$ cat config.mk
export PLATFORM = asap7
export DESIGN_NAME = toggle_edge_monitor
export DESIGN_NICKNAME = d
export VERILOG_FILES = /design/src/rtl/toggle_edge_monitor.sv
export SDC_FILE = /design/constraint.sdc
export NUM_CORES = 1
export LEC_CHECK = 0
export ABC_AREA = 1
export BUFFER_PORTS_ARGS = -buffer_cell BUFx2_ASAP7_75t_R
export CAP_MARGIN = 40
export CELL_PAD_IN_SITES_DETAIL_PLACEMENT = 0
export CELL_PAD_IN_SITES_GLOBAL_PLACEMENT = 1
export CORE_AREA = 1 1 16.7 16.9
export CORNER = TC
export CTS_BUF_LIST = BUFx16f_ASAP7_75t_R
export DETAILED_ROUTE_END_ITERATION = 10
export DIE_AREA = 0 0 17.7 17.9
export GPL_TIMING_DRIVEN = 1
export PLACE_DENSITY_LB_ADDON = 0.1
export SLEW_MARGIN = 0
export SYNTH_ARGS = -nofsm -noshare
export SYNTH_HDL_FRONTEND = slang
export SYNTH_SLANG_ARGS = --single-unit
$ cat constraint.sdc
# times in ps, capacitances in fF
create_clock -name clk -period 489 [get_ports clk]
set_input_delay 24.45 -clock clk [delete_from_list [all_inputs] [get_ports clk]]
set_output_delay 24.45 -clock clk [all_outputs]
set_load 10 [all_outputs]
$ cat src/rtl/toggle_edge_monitor.sv
// Receive-side checker for a free-running toggle/clock signal.
// Synchronizes tog_in, detects rising edges, counts them, tracks parity, measures the
// rise-to-rise period and flags completion (EDGE_TARGET edges) or a stall (TIMEOUT_CYC).
// Optional macro TOGGLE_EDGE_MONITOR_HIGH_TIME_EN adds high-phase width measurement
// (high_time / high_valid).
module toggle_edge_monitor #(
  parameter int unsigned SYNC_STAGES = 2,
  parameter int unsigned CNT_W       = 16,
  parameter int unsigned EDGE_TARGET = 21,
  parameter int unsigned TIMEOUT_CYC = 1000
) (
  input  logic             clk,
  input  logic             rst_n,
  input  logic             en,
  input  logic             tog_in,
  output logic             edge_pulse,
  output logic             parity,
  output logic [CNT_W-1:0] edge_cnt,
  output logic [CNT_W-1:0] period,
  output logic             period_valid,
  output logic             done,
  output logic             timeout
`ifdef TOGGLE_EDGE_MONITOR_HIGH_TIME_EN
  ,
  output logic [CNT_W-1:0] high_time,
  output logic             high_valid
`endif
);

  localparam logic [CNT_W-1:0] EdgeTarget  = CNT_W'(EDGE_TARGET);
  // Gap value one cycle before expiry; the timeout fires in the update that reaches TIMEOUT_CYC.
  localparam logic [CNT_W-1:0] TimeoutLast = CNT_W'(TIMEOUT_CYC - 1);
  localparam logic [CNT_W-1:0] CntOne      = CNT_W'(1);

  typedef enum logic [2:0] {
    StIdle,
    StWaitFirst,
    StMeasure,
    StDone,
    StTimeout
  } state_e;

  logic [SYNC_STAGES-1:0] sync_q;
  logic                   prev_q;
  logic                   sync_out;
  logic                   rise;

  state_e           state_q;
  logic             edge_pulse_q;
  logic             parity_q;
  logic [CNT_W-1:0] edge_cnt_q;
  logic [CNT_W-1:0] period_q;
  logic             period_valid_q;
  logic             done_q;
  logic             timeout_q;
  logic [CNT_W-1:0] per_cnt_q;
  logic [CNT_W-1:0] gap_q;

  logic [CNT_W-1:0] cnt_next;
  logic [CNT_W-1:0] per_inc;
  logic [CNT_W-1:0] gap_inc;
  logic             gap_expire;

  // Synchronizer chain plus previous-sample flop; runs in every FSM state.
  always_ff @(posedge clk) begin
    if (!rst_n) begin
      sync_q <= '0;
      prev_q <= 1'b0;
    end else begin
      sync_q <= {sync_q[SYNC_STAGES-2:0], tog_in};
      prev_q <= sync_q[SYNC_STAGES-1];
    end
  end

  assign sync_out = sync_q[SYNC_STAGES-1];
  assign rise     = sync_out & ~prev_q;

  // Counter increments shared by the FSM branches.
  always_comb begin
    cnt_next   = edge_cnt_q + CntOne;
    per_inc    = (per_cnt_q == '1) ? per_cnt_q : per_cnt_q + CntOne;
    gap_inc    = gap_q + CntOne;
    gap_expire = (gap_q == TimeoutLast);
  end

  // Monitor FSM with registered outputs; en low always returns to idle and clears results.
  always_ff @(posedge clk) begin
    if (!rst_n) begin
      state_q        <= StIdle;
      edge_pulse_q   <= 1'b0;
      parity_q       <= 1'b0;
      edge_cnt_q     <= '0;
      period_q       <= '0;
      period_valid_q <= 1'b0;
      done_q         <= 1'b0;
      timeout_q      <= 1'b0;
      per_cnt_q      <= '0;
      gap_q          <= '0;
    end else begin
      edge_pulse_q   <= 1'b0;
      period_valid_q <= 1'b0;
      if (!en) begin
        state_q    <= StIdle;
        parity_q   <= 1'b0;
        edge_cnt_q <= '0;
        period_q   <= '0;
        done_q     <= 1'b0;
        timeout_q  <= 1'b0;
        per_cnt_q  <= '0;
        gap_q      <= '0;
      end else begin
        case (state_q)
          StIdle: begin
            state_q    <= StWaitFirst;
            edge_cnt_q <= '0;
            per_cnt_q  <= '0;
            gap_q      <= '0;
          end
          StWaitFirst: begin
            if (rise) begin
              edge_pulse_q <= 1'b1;
              edge_cnt_q   <= CntOne;
              parity_q     <= 1'b1;
              per_cnt_q    <= CntOne;
              gap_q        <= '0;
              if (EdgeTarget == CntOne) begin
                state_q <= StDone;
                done_q  <= 1'b1;
              end else begin
                state_q <= StMeasure;
              end
            end else begin
              gap_q <= gap_inc;
              if (gap_expire) begin
                state_q   <= StTimeout;
                timeout_q <= 1'b1;
              end
            end
          end
          StMeasure: begin
            if (rise) begin
              edge_pulse_q   <= 1'b1;
              period_q       <= per_cnt_q;
              period_valid_q <= 1'b1;
              edge_cnt_q     <= cnt_next;
              parity_q       <= ~parity_q;
              per_cnt_q      <= CntOne;
              gap_q          <= '0;
              if (cnt_next == EdgeTarget) begin
                state_q <= StDone;
                done_q  <= 1'b1;
              end
            end else begin
              per_cnt_q <= per_inc;
              gap_q     <= gap_inc;
              if (gap_expire) begin
                state_q   <= StTimeout;
                timeout_q <= 1'b1;
              end
            end
          end
          StDone, StTimeout: begin
            // Terminal until en drops: edges ignored, results held.
          end
          default: state_q <= StIdle;
        endcase
      end
    end
  end

  assign edge_pulse   = edge_pulse_q;
  assign parity       = parity_q;
  assign edge_cnt     = edge_cnt_q;
  assign period       = period_q;
  assign period_valid = period_valid_q;
  assign done         = done_q;
  assign timeout      = timeout_q;

`ifdef TOGGLE_EDGE_MONITOR_HIGH_TIME_EN
  logic             fall;
  logic [CNT_W-1:0] high_cnt_q;
  logic [CNT_W-1:0] high_time_q;
  logic             high_valid_q;

  assign fall = ~sync_out & prev_q;

  // High-phase width: count runs independently of en so a phase is measured in full;
  // it is only reported on a fall seen while measuring.
  always_ff @(posedge clk) begin
    if (!rst_n) begin
      high_cnt_q   <= '0;
      high_time_q  <= '0;
      high_valid_q <= 1'b0;
    end else begin
      high_valid_q <= 1'b0;
      if (rise) begin
        high_cnt_q <= CntOne;
      end else if (sync_out && (high_cnt_q != '1)) begin
        high_cnt_q <= high_cnt_q + CntOne;
      end
      if (!en) begin
        high_time_q <= '0;
      end else if ((state_q == StMeasure) && fall) begin
        high_time_q  <= high_cnt_q;
        high_valid_q <= 1'b1;
      end
    end
  end

  assign high_time  = high_time_q;
  assign high_valid = high_valid_q;
`endif

endmodule

$ cat asap7_excerpts/config.mk
# From asap7/config.mk (excerpt)
# A value set with ?= is a default, which the design's own settings replace.
export DONT_USE_CELLS          = *x1p*_ASAP7* *xp*_ASAP7*
export DONT_USE_CELLS          += SDF* ICG*
export MIN_ROUTING_LAYER       ?= M2
export MIN_CLK_ROUTING_LAYER   ?= M4
export MAX_ROUTING_LAYER       ?= M7
$ cat asap7_excerpts/tech.lef
# From asap7/lef/asap7_tech_1x_201209.lef (excerpt)
LAYER M2
  TYPE ROUTING ;
  DIRECTION HORIZONTAL ;
  WIDTH 0.018 ;
  PITCH 0.045 0.036 ;
END M2
LAYER M3
  TYPE ROUTING ;
  DIRECTION VERTICAL ;
  PITCH 0.036 ;
  WIDTH 0.018 ;
END M3
LAYER M4
  TYPE ROUTING ;
  DIRECTION HORIZONTAL ;
  PITCH 0.048 ;
  WIDTH 0.024 ;
END M4
LAYER M5
  TYPE ROUTING ;
  DIRECTION VERTICAL ;
  PITCH 0.048 ;
  WIDTH 0.024 ;
END M5
LAYER M6
  TYPE ROUTING ;
  DIRECTION HORIZONTAL ;
  PITCH 0.064 ;
  WIDTH 0.032 ;
END M6
LAYER M7
  TYPE ROUTING ;
  DIRECTION VERTICAL ;
  PITCH 0.064 ;
  WIDTH 0.032 ;
  TYPE ROUTING ;
  DIRECTION VERTICAL ;
END M7
# From asap7/lef/asap7sc7p5t_28_R_1x_220121a.lef (excerpt)
SITE asap7sc7p5t
  CLASS CORE ;
  SIZE 0.054 BY 0.270 ;
END asap7sc7p5t
$ cat asap7_excerpts/setRC.tcl
# From asap7/setRC.tcl (excerpt)
# Resistance in kohm and capacitance in fF, per um of wire. Final timing uses extracted values instead.
set_layer_rc -layer M2 -resistance 4.62311E-02 -capacitance 1.84542E-01
set_layer_rc -layer M3 -resistance 3.63251E-02 -capacitance 1.53955E-01
set_layer_rc -layer M4 -resistance 2.03083E-02 -capacitance 1.89434E-01
set_layer_rc -layer M5 -resistance 1.93005E-02 -capacitance 1.71593E-01
set_layer_rc -layer M6 -resistance 1.18619E-02 -capacitance 1.76146E-01
set_layer_rc -layer M7 -resistance 1.25311E-02 -capacitance 1.47030E-01
set_wire_rc -signal -resistance 3.23151E-02 -capacitance 1.73323E-01
set_wire_rc -clock -resistance 5.13971E-02 -capacitance 1.44549E-01
$ cat asap7_excerpts/cells.lib
/* Excerpt of the cell library that the flow read, with its values unchanged. It holds, for a
   selection of cell families, the type with the most instances after synthesis (run 1). It also
   covers part of the worst setup path after layout (run 1). Delay tables are given for some arcs of
   that path. Of an arc's conditions, only those that set its delay on the path are kept. All files
   have the units and conditions of the first. Other cells, attributes and tables are omitted. */
/* asap7/lib/NLDM/asap7sc7p5t_INVBUF_RVT_TT_nldm_220122.lib.gz */
library (asap7sc7p5t_INVBUF_RVT_TT_nldm_211120) {
  delay_model : table_lookup;
  capacitive_load_unit (1,ff);
  leakage_power_unit : "1pW";
  time_unit : "1ps";
  voltage_unit : "1V";
  nom_temperature : 25;
  nom_voltage : 0.7;
  operating_conditions (PVT_0P7V_25C) {
    process : 1;
    temperature : 25;
    voltage : 0.7;
  }
  cell (INVx1_ASAP7_75t_R) {
    area : 0.04374;
    leakage_power () {
      value : 51.1588;
    }
    pin (Y) {
      direction : output;
      function : "!A";
      max_capacitance : 46.08;
    }
    pin (A) {
      direction : input;
      capacitance : 0.619928;
      rise_capacitance : 0.619928;
      fall_capacitance : 0.619647;
    }
  }
}
/* asap7/lib/NLDM/asap7sc7p5t_OA_RVT_TT_nldm_211120.lib.gz */
library (asap7sc7p5t_OA_RVT_TT_nldm_211120) {
  lu_table_template (delay_template_7x7_x1) {
    variable_1 : input_net_transition;
    variable_2 : total_output_net_capacitance;
  }
  cell (OA21x2_ASAP7_75t_R) {
    area : 0.10206;
    leakage_power () {
      value : 177.822;
    }
    pin (Y) {
      direction : output;
      function : "(A1 * B) + (A2 * B)";
      max_capacitance : 92.16;
    }
    pin (A1) {
      direction : input;
      capacitance : 0.554684;
      rise_capacitance : 0.547145;
      fall_capacitance : 0.554684;
    }
    pin (A2) {
      direction : input;
      capacitance : 0.584891;
      rise_capacitance : 0.583924;
      fall_capacitance : 0.584891;
    }
    pin (B) {
      direction : input;
      capacitance : 0.572654;
      rise_capacitance : 0.572654;
      fall_capacitance : 0.565111;
    }
  }
  cell (OAI21x1_ASAP7_75t_R) {
    area : 0.11664;
    pin (Y) {
      direction : output;
      function : "(!A1 * !A2) + (!B)";
      max_capacitance : 46.08;
      timing () {
        related_pin : "B";
        timing_sense : negative_unate;
        timing_type : combinational;
        when : "(!A1 * A2)";
        cell_fall (delay_template_7x7_x1) {
          index_1 ("5, 10, 20, 40, 80, 160, 320");
          index_2 ("0.72, 1.44, 2.88, 5.76, 11.52, 23.04, 46.08");
          values ( \
            "8.22744, 10.3949, 14.5718, 22.8155, 39.2879, 71.8663, 137.19", \
            "9.81541, 11.8825, 16.1018, 24.424, 40.7615, 73.4679, 138.733", \
            "12.418, 15.0063, 19.373, 27.5656, 44.0847, 76.5652, 142.019", \
            "15.9785, 19.4435, 25.0625, 34.3845, 50.7779, 83.1818, 148.368", \
            "20.6534, 25.3402, 32.9824, 45.1841, 64.108, 96.8758, 162.109", \
            "26.772, 32.9743, 43.1117, 59.5788, 85.2036, 123.983, 189.428", \
            "34.6669, 42.8067, 56.4126, 78.2367, 112.787, 164.733, 242.815" \
          );
        }
      }
    }
    pin (A1) {
      direction : input;
      capacitance : 1.1124;
      rise_capacitance : 1.1124;
      fall_capacitance : 1.09705;
    }
    pin (A2) {
      direction : input;
      capacitance : 0.952497;
      rise_capacitance : 0.952497;
      fall_capacitance : 0.952422;
    }
    pin (B) {
      direction : input;
      capacitance : 1.25069;
      rise_capacitance : 1.24855;
      fall_capacitance : 1.25069;
    }
  }
}
/* asap7/lib/NLDM/asap7sc7p5t_SEQ_RVT_TT_nldm_220123.lib */
library (asap7sc7p5t_SEQ_RVT_TT_nldm_220123) {
  cell (DFFHQNx1_ASAP7_75t_R) {
    area : 0.2916;
    leakage_power () {
      value : 229.737;
    }
    pin (QN) {
      direction : output;
      function : "IQN";
      max_capacitance : 46.08;
    }
    pin (CLK) {
      direction : input;
      capacitance : 0.474736;
      rise_capacitance : 0.474467;
      fall_capacitance : 0.474736;
    }
    pin (D) {
      direction : input;
      capacitance : 0.558822;
      rise_capacitance : 0.558822;
      fall_capacitance : 0.555706;
    }
    ff (IQN,IQNN) {
      clocked_on : "CLK";
      next_state : "!D";
    }
  }
}
/* asap7/lib/NLDM/asap7sc7p5t_SIMPLE_RVT_TT_nldm_211120.lib.gz */
library (asap7sc7p5t_SIMPLE_RVT_TT_nldm_211120) {
  lu_table_template (delay_template_7x7_x1) {
    variable_1 : input_net_transition;
    variable_2 : total_output_net_capacitance;
  }
  cell (NAND2x1_ASAP7_75t_R) {
    area : 0.08748;
    leakage_power () {
      value : 91.2355;
    }
    pin (Y) {
      direction : output;
      function : "(!A) + (!B)";
      max_capacitance : 46.08;
    }
    pin (A) {
      direction : input;
      capacitance : 0.990183;
      rise_capacitance : 0.990183;
      fall_capacitance : 0.953971;
    }
    pin (B) {
      direction : input;
      capacitance : 0.990331;
      rise_capacitance : 0.988843;
      fall_capacitance : 0.990331;
    }
  }
  cell (NOR2x1_ASAP7_75t_R) {
    area : 0.08748;
    leakage_power () {
      value : 82.0628;
    }
    pin (Y) {
      direction : output;
      function : "(!A * !B)";
      max_capacitance : 46.08;
      timing () {
        related_pin : "B";
        timing_sense : negative_unate;
        timing_type : combinational;
        cell_rise (delay_template_7x7_x1) {
          index_1 ("5, 10, 20, 40, 80, 160, 320");
          index_2 ("0.72, 1.44, 2.88, 5.76, 11.52, 23.04, 46.08");
          values ( \
            "8.21993, 11.1629, 16.8677, 28.0452, 50.4656, 95.2178, 184.709", \
            "9.71345, 12.7294, 18.3724, 29.6078, 52.0548, 96.8005, 186.4", \
            "12.2779, 15.8252, 21.623, 32.8967, 55.2697, 99.886, 189.438", \
            "15.6756, 20.4139, 27.8606, 39.4473, 61.8779, 106.531, 195.971", \
            "19.9003, 26.358, 36.3008, 51.8688, 75.5422, 120.47, 208.914", \
            "25.2662, 33.8815, 47.4124, 68.0857, 99.8104, 147.629, 237.408", \
            "31.9081, 43.0836, 61.2083, 89.1961, 132.093, 195.567, 292.277" \
          );
        }
      }
    }
    pin (A) {
      direction : input;
      capacitance : 1.00136;
      rise_capacitance : 0.963743;
      fall_capacitance : 1.00136;
    }
    pin (B) {
      direction : input;
      capacitance : 1.01718;
      rise_capacitance : 1.01718;
      fall_capacitance : 1.01471;
    }
  }
}
* After elaboration in Yosys (flattened, before gate mapping)
Index checks and enable logic that the tools add are counted.
** Word-level totals
- Register bits after elaboration :: 75
- Output and inout bits :: 37
** Operators by class
- Add/sub/neg operators :: 3
- Eq/ne operators :: 11
- Mux-type cells :: 17
- Bitwise logic cells :: 5
- Reductions and logical operators :: 16
** Operators with widths (number)
- 16-bit case mux with 3 select lines :: 2
- 16-bit 2-to-1 mux :: 5
- 16-bit by 1-bit adder with 16-bit output, second input constant :: 3
- 16-bit case mux with 2 select lines :: 1
- 3-bit AND reduction :: 7
- 16-bit by 10-bit equality test with 1-bit output, second input constant :: 1
- 16-bit equality test, second input constant :: 1
- 16-bit by 5-bit equality test with 1-bit output, second input constant :: 1
- 3-bit 2-to-1 mux :: 4
- 3-bit case mux with 4 select lines :: 1
- 3-bit by 2-bit equality test with 1-bit output, second input constant :: 2
- 3-bit != test, second input constant :: 2
- 2-bit AND reduction :: 3
- 2-bit != test, second input constant :: 2
- 1-bit inverter :: 4
- 2-bit nonzero test :: 2
- 2-bit OR reduction :: 2
- 3-bit by 1-bit equality test with 1-bit output, second input constant :: 1
- 3-bit equality test, second input constant :: 1
- 3-bit zero test :: 1
- 1-bit 2-to-1 mux :: 3
- 3-bit nonzero test :: 1
- 1-bit case mux with 2 select lines :: 1
- 1-bit AND :: 1

* Logic depth before layout (Yosys ltp)
Gate-level depths: netlist (run 1).
- Depth in word-level cells :: 5
- Depth in mapped cells :: 12
- Depth with buffers taken out :: 12

* Worst setup path after synthesis (run 1)
OpenSTA, ideal clock, no wires.
- Path type :: register to register
- Start point :: register edge_cnt_q[4], in the netlist edge_cnt[4]
- End point :: register state_q[1]
- Setup time :: 20.6 ps
- Data arrival time :: 323.1 ps
- Data required time :: 468.4 ps
- Setup slack :: 145.2 ps
- Stages on the path, launching flop included :: 11
- Cell sequence :: DFFHQNx1 INVx1 NAND3x1 NOR2x1 XOR2x2 INVx1 NAND2x1 NOR2x1 NAND2x1 AOI21x1 AOI21x1
** On the way
- Longest elaborated chain between the ends :: 4
** Ends and longest elaborated chain
- start: declaration :: line 51 : logic [CNT_W-1:0] edge_cnt_q;
- start signal: assignment :: line 122 : edge_cnt_q <= CntOne;
- start signal: assignment :: line 145 : edge_cnt_q <= cnt_next;
- 16-bit by 1-bit adder with 16-bit output :: line 80 : cnt_next = edge_cnt_q + CntOne;
- 16-bit by 5-bit equality test with 1-bit output :: line 149 : if (cnt_next == EdgeTarget) begin
- 3-bit != test (no line)
- 2-bit AND reduction (no line)
- end signal: assignment :: line 89 : state_q <= StIdle;
- end signal: assignment :: line 150 : state_q <= StDone;
- end signal: assignment :: line 157 : state_q <= StTimeout;
- end: declaration :: line 48 : state_e state_q;
Every way passes these cells.
A chain may end at the register's enable or synchronous reset.

* Final worst setup path (run 1)
- Start point :: register state_q[1]
- End point :: register gap_q[14]
** On the way
- Longest elaborated chain between the ends :: 3
- Elaborated cells between the ends (all ways) :: 6
** Ends and longest elaborated chain
- start signal: assignment :: line 89
- start signal: assignment :: line 103 : state_q <= StIdle;
- start signal: assignment :: line 114 : state_q <= StWaitFirst;
- 3-bit by 2-bit equality test with 1-bit output or 3-bit by 1-bit equality test with 1-bit output (tied branches) :: line 112 : case (state_q)
- 2-bit OR reduction (no line)
- 16-bit case mux with 2 select lines or 2-bit nonzero test (tied branches)
- end signal: assignment :: line 133 : gap_q <= gap_inc;
- end signal: assignment :: line 155 : gap_q <= gap_inc;
- end: declaration :: line 57 : logic [CNT_W-1:0] gap_q;
Parallel ways exist; a longest one is shown, timed or not.

* Use of the excerpt's cells after synthesis (run 1)
** Cells by type
- INVx1 :: number 97, area 4.243 µm²
- DFFHQNx1 :: number 75, area 21.870 µm²
- NOR2x1 :: number 57, area 4.986 µm²
- NAND2x1 :: number 52, area 4.549 µm²
- OA21x2 :: number 37, area 3.776 µm²
- OAI21x1 :: number 11, area 1.283 µm²
- types not in the excerpt (25) :: number 171, area 19.785 µm²
- total :: number 500, area 60.492 µm²

* Cell delays on the worst setup path of the routed design (run 1)
Extracted parasitics: loads include the wires, and delays are computed at the effective capacitance, not at the whole load.
** Start of the path
- Path type :: register to register
- Clock arrival at the launching flip-flop :: 47.1 ps
** Arcs
- DFFHQNx1 :: timing arc CLK to QN, transitions rise to fall, wire delay to the input 0.0 ps, input slew 10.2 ps, fanout 5, load 3.59 fF, cell delay 63.7 ps
- INVx1 :: timing arc A to Y, transitions fall to rise, wire delay to the input 0.2 ps, input slew 40.6 ps, fanout 3, load 1.88 fF, cell delay 23.1 ps
- AND3x1 :: timing arc A to Y, transitions rise to rise, wire delay to the input 0.1 ps, input slew 27.2 ps, fanout 8, load 6.72 fF, cell delay 53.4 ps
- AND2x4 :: timing arc B to Y, transitions rise to rise, wire delay to the input 0.6 ps, input slew 66.5 ps, fanout 13, load 12.34 fF, cell delay 42.6 ps
- INVx1 :: timing arc A to Y, transitions rise to fall, wire delay to the input 0.5 ps, input slew 34.8 ps, fanout 3, load 2.21 fF, cell delay 20.0 ps
- AND2x2 :: timing arc A to Y, transitions fall to fall, wire delay to the input 0.1 ps, input slew 23.3 ps, fanout 3, load 2.56 fF, cell delay 28.8 ps
- NOR2x1 :: timing arc B to Y, transitions fall to rise, wire delay to the input 0.4 ps, input slew 14.3 ps, fanout 9, load 6.46 fF, cell delay 33.2 ps
- BUFx3 :: timing arc A to Y, transitions rise to rise, wire delay to the input 0.9 ps, input slew 62.2 ps, fanout 22, load 16.96 fF, cell delay 48.2 ps
- OAI21x1 :: timing arc B to Y, transitions rise to fall, wire delay to the input 6.6 ps, input slew 62.3 ps, fanout 1, load 1.25 fF, cell delay 21.6 ps
- AOI21x1 :: timing arc B to Y, transitions fall to rise, wire delay to the input 0.1 ps, input slew 23.7 ps, fanout 1, load 0.71 fF, cell delay 15.6 ps
** End of the path
- Data arrival time :: 406.9 ps
- Data required time :: 521.9 ps
- Setup slack :: 115.0 ps

==> results.yml, run 1 <==
outcome:
  outcome: "completed"
critical_path:
  end_kind: "register"
  crit_top_cell: "INVx1"
  crit_type: "register to register"
  path_max_fanout: 22
  path_cells: "INVx1 > AND3x1 > AND2x4 > INVx1 > AND2x2 > NOR2x1 > BUFx3 > OAI21x1 > AOI21x1"
  cp.arrival_ps: 407
  worstPathRequired_ps: 522
  worst-path-buf-inv: 3
  path_delay_family: "simple AND/OR/NAND/NOR gates"
  critPathLaunchType: "register"
  slowest_delay_ps: 64
  crit_slowest_cell: "DFFHQNx1"
final_layout:
  area_growth_pct: 14.1
  layout.cells.non_filler: 658
  regArea_um2: 21.9
  num-fill-cells: 1160
  diodes: 0
  multiInputGateArea_um2: 32.9
  nets: 545
  layout-drive-gt1-share: 0.245
pwr:
  total_power_mw: 0.401
  p_leak_nw: 63.2
  power_density_nw_per_um2: 5810
  vdd_ir_drop_max_mv: 2.25
sta:
  finalHoldViolCount: 0
  worst_slew_pin_slew_ps: 149
  drv_slew: 0
  rsz0062_at_grt: "no"
  post-route-period-util: 0.765
  finalCriticalPeriod_ps: 374
  max-slew-margin-rel: 0.535
  holdWs_ps: 18.8
  setup_viol: 0
  max_freq_mhz: 2670
  finClkSkew_ps: 3.47
  finalSetupTns_ps: 0
global_route:
  grt_pass1_wl_mm: 2.01
  grt_usage: 0.0501
  grt_max_degree: 37
  globalRoute.totalOverflow: 0
  grt_pass1_vias: 3873
routing:
  avgRoutedWirePerCell_um: 1.90
  highest_layer: "M5"
  detail_route.vias_per_cell: 6.09
  vias: 4007
  wl_m4_um: 58
  drt_iter0_drc: 61
  dr.pass1.iters: 2
  wirelength_m2_um: 593
  ant_nets: 0
  drcViolationCount: 0
  drt-total-wl_mm: 1.25
  wl_m3_um: 570
logic_synthesis:
  synthesis.area_um2: 60.5
  syn_area_per_cell_um2: 0.121
  synthArstFlopShare: 0
  syn_inst: 500
  ys_seq_elements: 75
  yosys_most_used_dff: "DFFHQNx1"
  yosysUniqueCellTypes: 31
  syn-num-nets: 504
  ys_seq_area_frac: 0.362
  ys_warn_count: 1
floorplan:
  row_count: 58
  die-area_um2: 317
  core_um2: 245
  die_y_um: 17.9
  start_util: 0.247
  ios: 41
  die_w_um: 17.7
clock_tree:
  cts_buffers: 9
  clock_latency_ps: 48
  cts_buffer_depth: 2
  clk_pin_slew_ps: 11
  cts_root_buf: "BUFx16f"
  cts_tree: "done"
  cts_setup_buffers: 0
  cts_sinks: 75
  htreeDepth: 3
flow_run:
  maxCapViolations: 0
placement:
  port_buffers: 40
  post-place-cells: 643
  dp.final_hpwl_um: 905
  place.gp.congestion: 0.522
hold_path:
  hp-class: "input port to register"
final timing paths:
path / start / to / slack, ps / cells past startpoint
hold / removal: rst_n / sync_q[1] / 19 / 4
hold reg to reg: sync_q[0] / sync_q[1] / 48 / 1
setup / recovery: state_q[1] / gap_q[14] / 115 / 9
setup reg to reg: state_q[1] / gap_q[14] / 115 / 9
placed cells by master (no fill, tap or decap), drive strengths merged:
master  Yosys  layout
NOR2       60      60
AOI221      1       1
DFFHQN     75      75
OA211       2       2
NOR3        7       7
AO21       17      17
AND2       15      15
NAND2      52      52
OA21       37      37
OR3         6       6
AO32       14      14
AND3       25      25
OR2         1       1
AO31        1       1
AO22        1       1
XOR2       10      10
AOI21      32      32
BUF        17      56
AND5        2       2
OAI21      11      11
AND4        2       2
NAND3      14      14
INV        98     101
state kept, by name, summed over array words and instances (netlist names):
name / cells
period: 16
gap_q: 16
timeout: 1
period_valid: 1
edge_pulse: 1
sync_q: 2
parity: 1
edge_cnt: 16
prev_q: 1
state_q: 3
per_cnt_q: 16
done: 1
cell families after synthesis:
kind of cell,share of synthesized area
flops,0.362
simple gates,0.308
buf+inv,0.0940
xor+xnor,0.0265
compound gates,0.210
where the power goes:
group | switching (mW) | internal [mW] | leakage (nW)
combinational | 0.00898 | 0.00445 | 42.0
sequential | 0.000936 | 0.185 | 16.4
clock | 0.0748 | 0.127 | 4.71
total | 0.0847 | 0.316 | 63.2
layer usage:
| layer | global-route usage | vias up |
|---|---|---|
| M1 | - | 1674 |
| M2 | 0.122 | 2179 |
| M3 | 0.0935 | 120 |
| M4 | 0.0152 | 34 |
| M5 | 0.0144 | 0 |
| M6 | 0 | 0 |
| M7 | 0 | - |
per-stage QoR:
stage | utilization | setup WS [ps] | instance area (um^2)
after detailed placement | 0.268 | 111 | 65.8
after CTS | 0.281 | 114 | 69.0
after global placement | 0.268 | 117 | 65.8
after global routing | 0.281 | 95.1 | 69.0
after floorplan | - | 145 | 60.5
final | 0.281 | 115 | 69.0
worst register-to-register path: cells and delay by family, from the launching register on:
family                 cells  stage delay [ps]
buffers and inverters      3               93
AOI/OAI and AO/OA          2               44
and+or+nand+nor            4              159
DFF                        1               64
cells in the mapped netlist, drive strengths merged, types with 10 or more instances:
library cell  number  area (um^2)
AND2              15         1.37
AND3              25         2.20
AO21              17         1.49
AO32              14         1.63
AOI21             32         3.73
BUF               17         1.37
DFFHQN            75         21.9
INV               98         4.32
NAND2             52         4.55
NAND3             14         2.64
NOR2              60         5.42
OA21              37         3.78
OAI21             11         1.28
XOR2              10         1.60
cell type report:
class                   instances  area share
clock buffers                   9      0.0418
multi-input cells             310       0.477
well taps                     116      0.0490
repair buffers                 47      0.0505
clock inverters                 3     0.00211
flip-flops and latches         75       0.317
inverters                      98      0.0625
timing repair:
action                    CTS  global route
hold buffers                3             0
resized for setup           0             0
hold endpoints to repair    3             0
Power figures use the tool's default switching activity.
==> run 2, diff against run 1 <==
==> constraint.sdc (replaced) <==
# times in ps, capacitances in fF
create_clock -name clk -period 390 [get_ports clk]
set_input_delay 19.5 -clock clk [delete_from_list [all_inputs] [get_ports clk]]
set_output_delay 19.5 -clock clk [all_outputs]
set_load 10 [all_outputs]
==> run 2 against run 1 <==
Largest power group unchanged. Critical path depth increased by 1. Sequential power up 25%. Design area increased by 1.0%. Via count is 0.72% higher. Non-clock buffer count is 2 higher. Total power grew 33%. Sequential cell count unchanged. Core utilization up 0.29 points. First-iteration DRC count is 6.6% lower. Global-route usage decreased by 0.12 points. Final cell count grew 0.91%. Critical endpoint is now state_q[0].
==> results.yml, run 2 (synthesis gave the netlist of run 1 again) <==
outcome:
  outcome: "completed"
final_layout:
  final_cell_area_um2: 69.7
  area_growth_pct: 15.3
  layout.cells.non_filler: 664
  diodes: 0
  layout-drive-gt1-share: 0.255
  nets: 547
  utilization: 0.284
  final_common_cell: "INVx1"
  final_cell_mix: "INVx1, DFFHQNx1, NOR2x1"
critical_path:
  worstReg2RegEnd: "state_q[0]"
  path_max_fanout: 6
  end_kind: "register"
  reg2reg_from: "edge_cnt[0]"
  r2r_cells: 10
  worstPathRequired_ps: 423
  cp.arrival_ps: 378
  r2r_setup_slack_ps: 44
  startpoint: "edge_cnt[0]"
  critPathLaunchType: "register"
  crit_type: "register to register"
global_route:
  grt_pass1_vias: 3852
  busiest_layer: "M2"
  grt_max_degree: 37
  grt_util_m4: 0.0157
  use_m3: 0.0914
  globalRoute.totalOverflow: 0
  grt_usage: 0.0489
  grt_pass1_wl_mm: 1.96
  use_m2: 0.119
floorplan:
  core_um2: 245
  row_count: 58
  start_util: 0.247
  die_y_um: 17.9
  die_w_um: 17.7
  die-area_um2: 317
  ios: 41
routing:
  dr.pass1.iters: 3
  drt-total-wl_mm: 1.24
  ant_nets: 0
  avgRoutedWirePerCell_um: 1.87
  drcViolationCount: 0
  vias: 4036
  drt_iter0_drc: 57
  detail_route.vias_per_cell: 6.08
clock_tree:
  cts_tree: "done"
  cts_setup_buffers: 0
  cts_buffer_depth: 2
  htreeDepth: 3
  hold_buffers: 3
  clk_pin_slew_ps: 11
  ctsResizeCount: 0
  cts_root_buf: "BUFx16f"
  clock_latency_ps: 49
  cts_buffers: 9
  cts_sinks: 75
placement:
  post-place-cells: 645
  place_area_um2: 65.9
  dp.final_hpwl_um: 900
  place.gp.congestion: 0.521
  port_buffers: 40
sta:
  finalSetupTns_ps: 0
  finalCriticalPeriod_ps: 346
  setup_viol: 0
  max-slew-margin-rel: 0.673
  drv_slew: 0
  max_freq_mhz: 2890
  finClkSkew_ps: 3.65
  post-route-period-util: 0.886
  finalHoldViolCount: 0
  worst_slew_pin_slew_ps: 105
  rsz0062_at_grt: "no"
hold_path:
  min_to: "sync_q[1]"
  holdCritStartpoint: "rst_n"
  hp-class: "input port to register"
  hold_depth: 4
pwr:
  vdd_ir_drop_max_mv: 2.94
  p_leak_nw: 64.3
  power_density_nw_per_um2: 7640
flow_run:
  maxCapViolations: 0
==> run 2: cell count changes in the layout (fill, tap and decap cells not counted), sizes merged <==
cell	delta
INV	+3
BUF	+3
==> run 2: report_power, final <==
part	switching [mW]	internal (mW)	total (mW)	leakage [nW]
Combinational	0.0114	0.00562	0.0170	42.4
Sequential	0.00115	0.231	0.233	16.4
Clock	0.104	0.179	0.283	5.45
Total	0.116	0.417	0.533	64.3
==> run 2: worst max path at each step <==
stage / end
detailed placement: state_q[0]
finish: state_q[0]
global route: per_cnt_q[2]
CTS: per_cnt_q[2]
global placement: state_q[1]
floorplan: state_q[1]
==> run 2: worst max-delay path, cell delays in order (launching register included) <==
cell and delay [ps]:
DFFHQNx1 70, NOR2x1 45, NAND2x1 51, NOR2x1 35, NAND2x1 27, OAI21x1 15, NAND2x1 24, NAND2x1 15
NOR3x1 18, OAI21x1 14, AOI21x1 13
==> run 2: per-stage QoR <==
stage               hold slack, ps  setup WS (ps)  total power [mW]
finish                        14.3           44.4             0.533
global route                  15.0           22.8             0.547
CTS                           12.5           40.4             0.538
detailed placement            42.5           43.0             0.255
global placement              42.3           38.2             0.255
floorplan                     25.5           46.2             0.253
==> run 2: area by class of cell <==
class	instances	area, um^2
clock buffers	10	3.21
clock inverters	6	0.365
fillers	1158	175
inverters	98	4.32
multi-input cells	310	32.9
flip-flops and latches	75	21.9
well taps	116	3.38
repair buffers	49	3.66
==> run 2: metal layers <==
metal | up-vias | share of wire | wire [um]
M6 | 0 | 0 | 0
M7 | - | 0 | 0
M1 | 1682 | - | -
M5 | 0 | 0.023 | 29
M4 | 36 | 0.047 | 58
M3 | 131 | 0.47 | 579
M2 | 2187 | 0.46 | 574
==> run 3, diff against run 2 <==
--- a/config.mk
+++ b/config.mk
@@ -6,7 +6,7 @@
 export NUM_CORES = 1
 export LEC_CHECK = 0
 export ABC_AREA = 1
-export BUFFER_PORTS_ARGS = -buffer_cell BUFx2_ASAP7_75t_R
+export ABC_CLOCK_PERIOD_IN_PS = 390
 export CAP_MARGIN = 40
 export CELL_PAD_IN_SITES_DETAIL_PLACEMENT = 0
 export CELL_PAD_IN_SITES_GLOBAL_PLACEMENT = 1
@@ -15,6 +15,8 @@
 export CTS_BUF_LIST = BUFx16f_ASAP7_75t_R
 export DETAILED_ROUTE_END_ITERATION = 10
 export DIE_AREA = 0 0 17.7 17.9
+export DONT_BUFFER_PORTS = 1
+export GPL_ROUTABILITY_DRIVEN = 0
 export GPL_TIMING_DRIVEN = 1
 export PLACE_DENSITY_LB_ADDON = 0.1
 export SLEW_MARGIN = 0
==> run 3 against run 2 <==
Maximum frequency grew 0.29%. Total power shrank 4.3%. Via count shrank 2.7%. Sequential power is essentially flat. Die area is the same. Wire length grew 0.88%. Non-clock buffer count shrank 33. Register-to-register slack is essentially flat. Largest cell class unchanged.
==> results.yml, run 3 (synthesis gave the netlist of run 1 again) <==
critical_path:
  cp.arrival_ps: 378
  worstPathRequired_ps: 423
  crit_type: "register to register"
  path_max_fanout: 6
  r2r_setup_slack_ps: 45
  critPathLaunchType: "register"
  end_kind: "register"
floorplan:
  die_w_um: 17.7
  start_util: 0.247
  ios: 41
  row_count: 58
  core_um2: 245
  die_y_um: 17.9
  die-area_um2: 317
sta:
  finalCriticalPeriod_ps: 345
  worst_slew_pin_slew_ps: 140
  rsz0062_at_grt: "no"
  finClkSkew_ps: 4.60
  drv_slew: 0
  max_freq_mhz: 2900
  finalSetupTns_ps: 0
  holdWs_ps: 8.59
  post-route-period-util: 0.884
  finalHoldViolCount: 0
  max-slew-margin-rel: 0.562
  setup_viol: 0
final_layout:
  diodes: 0
  multiInputGateArea_um2: 32.9
  final_cell_mix: "INVx1, DFFHQNx1, NOR2x1"
  final_cell_area_um2: 67.1
  regArea_um2: 21.9
  area_growth_pct: 10.9
  final_common_cell: "INVx1"
  utilization: 0.273
  nets: 514
  layout.cells.non_filler: 630
  num-fill-cells: 1113
  layout-drive-gt1-share: 0.206
clock_tree:
  cts_sinks: 75
  clk_pin_slew_ps: 11
  cts_buffer_depth: 2
  ctsResizeCount: 0
  cts_buffers: 9
  cts_tree: "done"
  clock_latency_ps: 49
  htreeDepth: 3
  cts_root_buf: "BUFx16f"
global_route:
  grt_pass1_wl_mm: 1.96
  grt_pass1_vias: 3767
  grt_usage: 0.0498
  globalRoute.totalOverflow: 0
  grt_max_degree: 37
routing:
  wirelength_m2_um: 566
  dr.pass1.iters: 2
  ant_nets: 0
  drt_iter0_drc: 53
  detail_route.vias_per_cell: 6.24
  wl_m3_um: 580
  vias: 3929
  drt-total-wl_mm: 1.25
  avgRoutedWirePerCell_um: 1.99
  wl_m4_um: 70
  drcViolationCount: 0
outcome:
  outcome: "completed"
placement:
  place_area_um2: 63.6
  post-place-cells: 611
  port_buffers: 0
  dp.final_hpwl_um: 911
pwr:
  clockPowerShare: 0.512
  p_comb_frac: 0.032
  p_leak_nw: 59.9
  p_seq_frac: 0.456
  switchingPower_mw: 0.112
  power_density_nw_per_um2: 7600
  power.internal_mw: 0.398
  vdd_ir_drop_max_mv: 2.98
  swShare: 0.219
flow_run:
  maxCapViolations: 0
hold_path:
  hp-class: "input port to register"
-- run 3: final timing paths --
kind | start | to | depth (start not counted)
worst max-delay path | edge_cnt[0] | state_q[1] | 11
worst min-delay path | tog_in | sync_q[0] | 3
worst max register to register | edge_cnt[0] | state_q[1] | 11
worst min register to register | sync_q[0] | sync_q[1] | 1
-- run 3: per-stage QoR --
step | setup WS [ps] | power, mW
after floorplan | 46.2 | 0.253
after global placement | 37.0 | 0.254
after detailed placement | 39.7 | 0.254
after CTS | 42.7 | 0.516
after global routing | 25.8 | 0.525
final | 45.4 | 0.510
-- run 3: layout make-up --
class                   instances  area share
well taps                     116      0.0504
flip-flops and latches         75       0.326
clock buffers                   9      0.0430
multi-input cells             310       0.491
repair buffers                 16      0.0200
clock inverters                 6     0.00500
inverters                      98      0.0643
-- run 3: worst max-delay path: stages, from the launching register on --
cell	delay [ps]
DFFHQNx1	69
NOR2x1	44
NAND2x1	51
NOR2x1	27
AND2x2	28
NOR2x1	20
NOR2x1	16
NAND2x1	15
NOR2x1	13
NAND2x1	14
AOI21x1	14
AOI21x1	15
-- run 3: metal layers --
metal | GRT usage | vias up | share of wire
M1 | - | 1615 | -
M2 | 0.116 | 2149 | 0.45
M3 | 0.0949 | 128 | 0.46
M4 | 0.0157 | 37 | 0.056
M5 | 0.0174 | 0 | 0.030
M6 | 0 | 0 | 0
M7 | 0 | - | 0
-- run 3: power by group through the flow --
stage | registers (mW) | logic (mW) | clock network [mW]
floorplan | 0.238 | 0.0150 | 0
global placement | 0.238 | 0.0161 | 0
detailed placement | 0.238 | 0.0159 | 0
CTS | 0.233 | 0.0167 | 0.266
global route | 0.232 | 0.0175 | 0.275
finish | 0.233 | 0.0164 | 0.261
-- run 3: timing repair --
action / 4_1_cts / 5_1_grt
endpoints found under the hold margin: 3 / 0
hold buffers: 4 / 0
setup buffers: 0 / 0
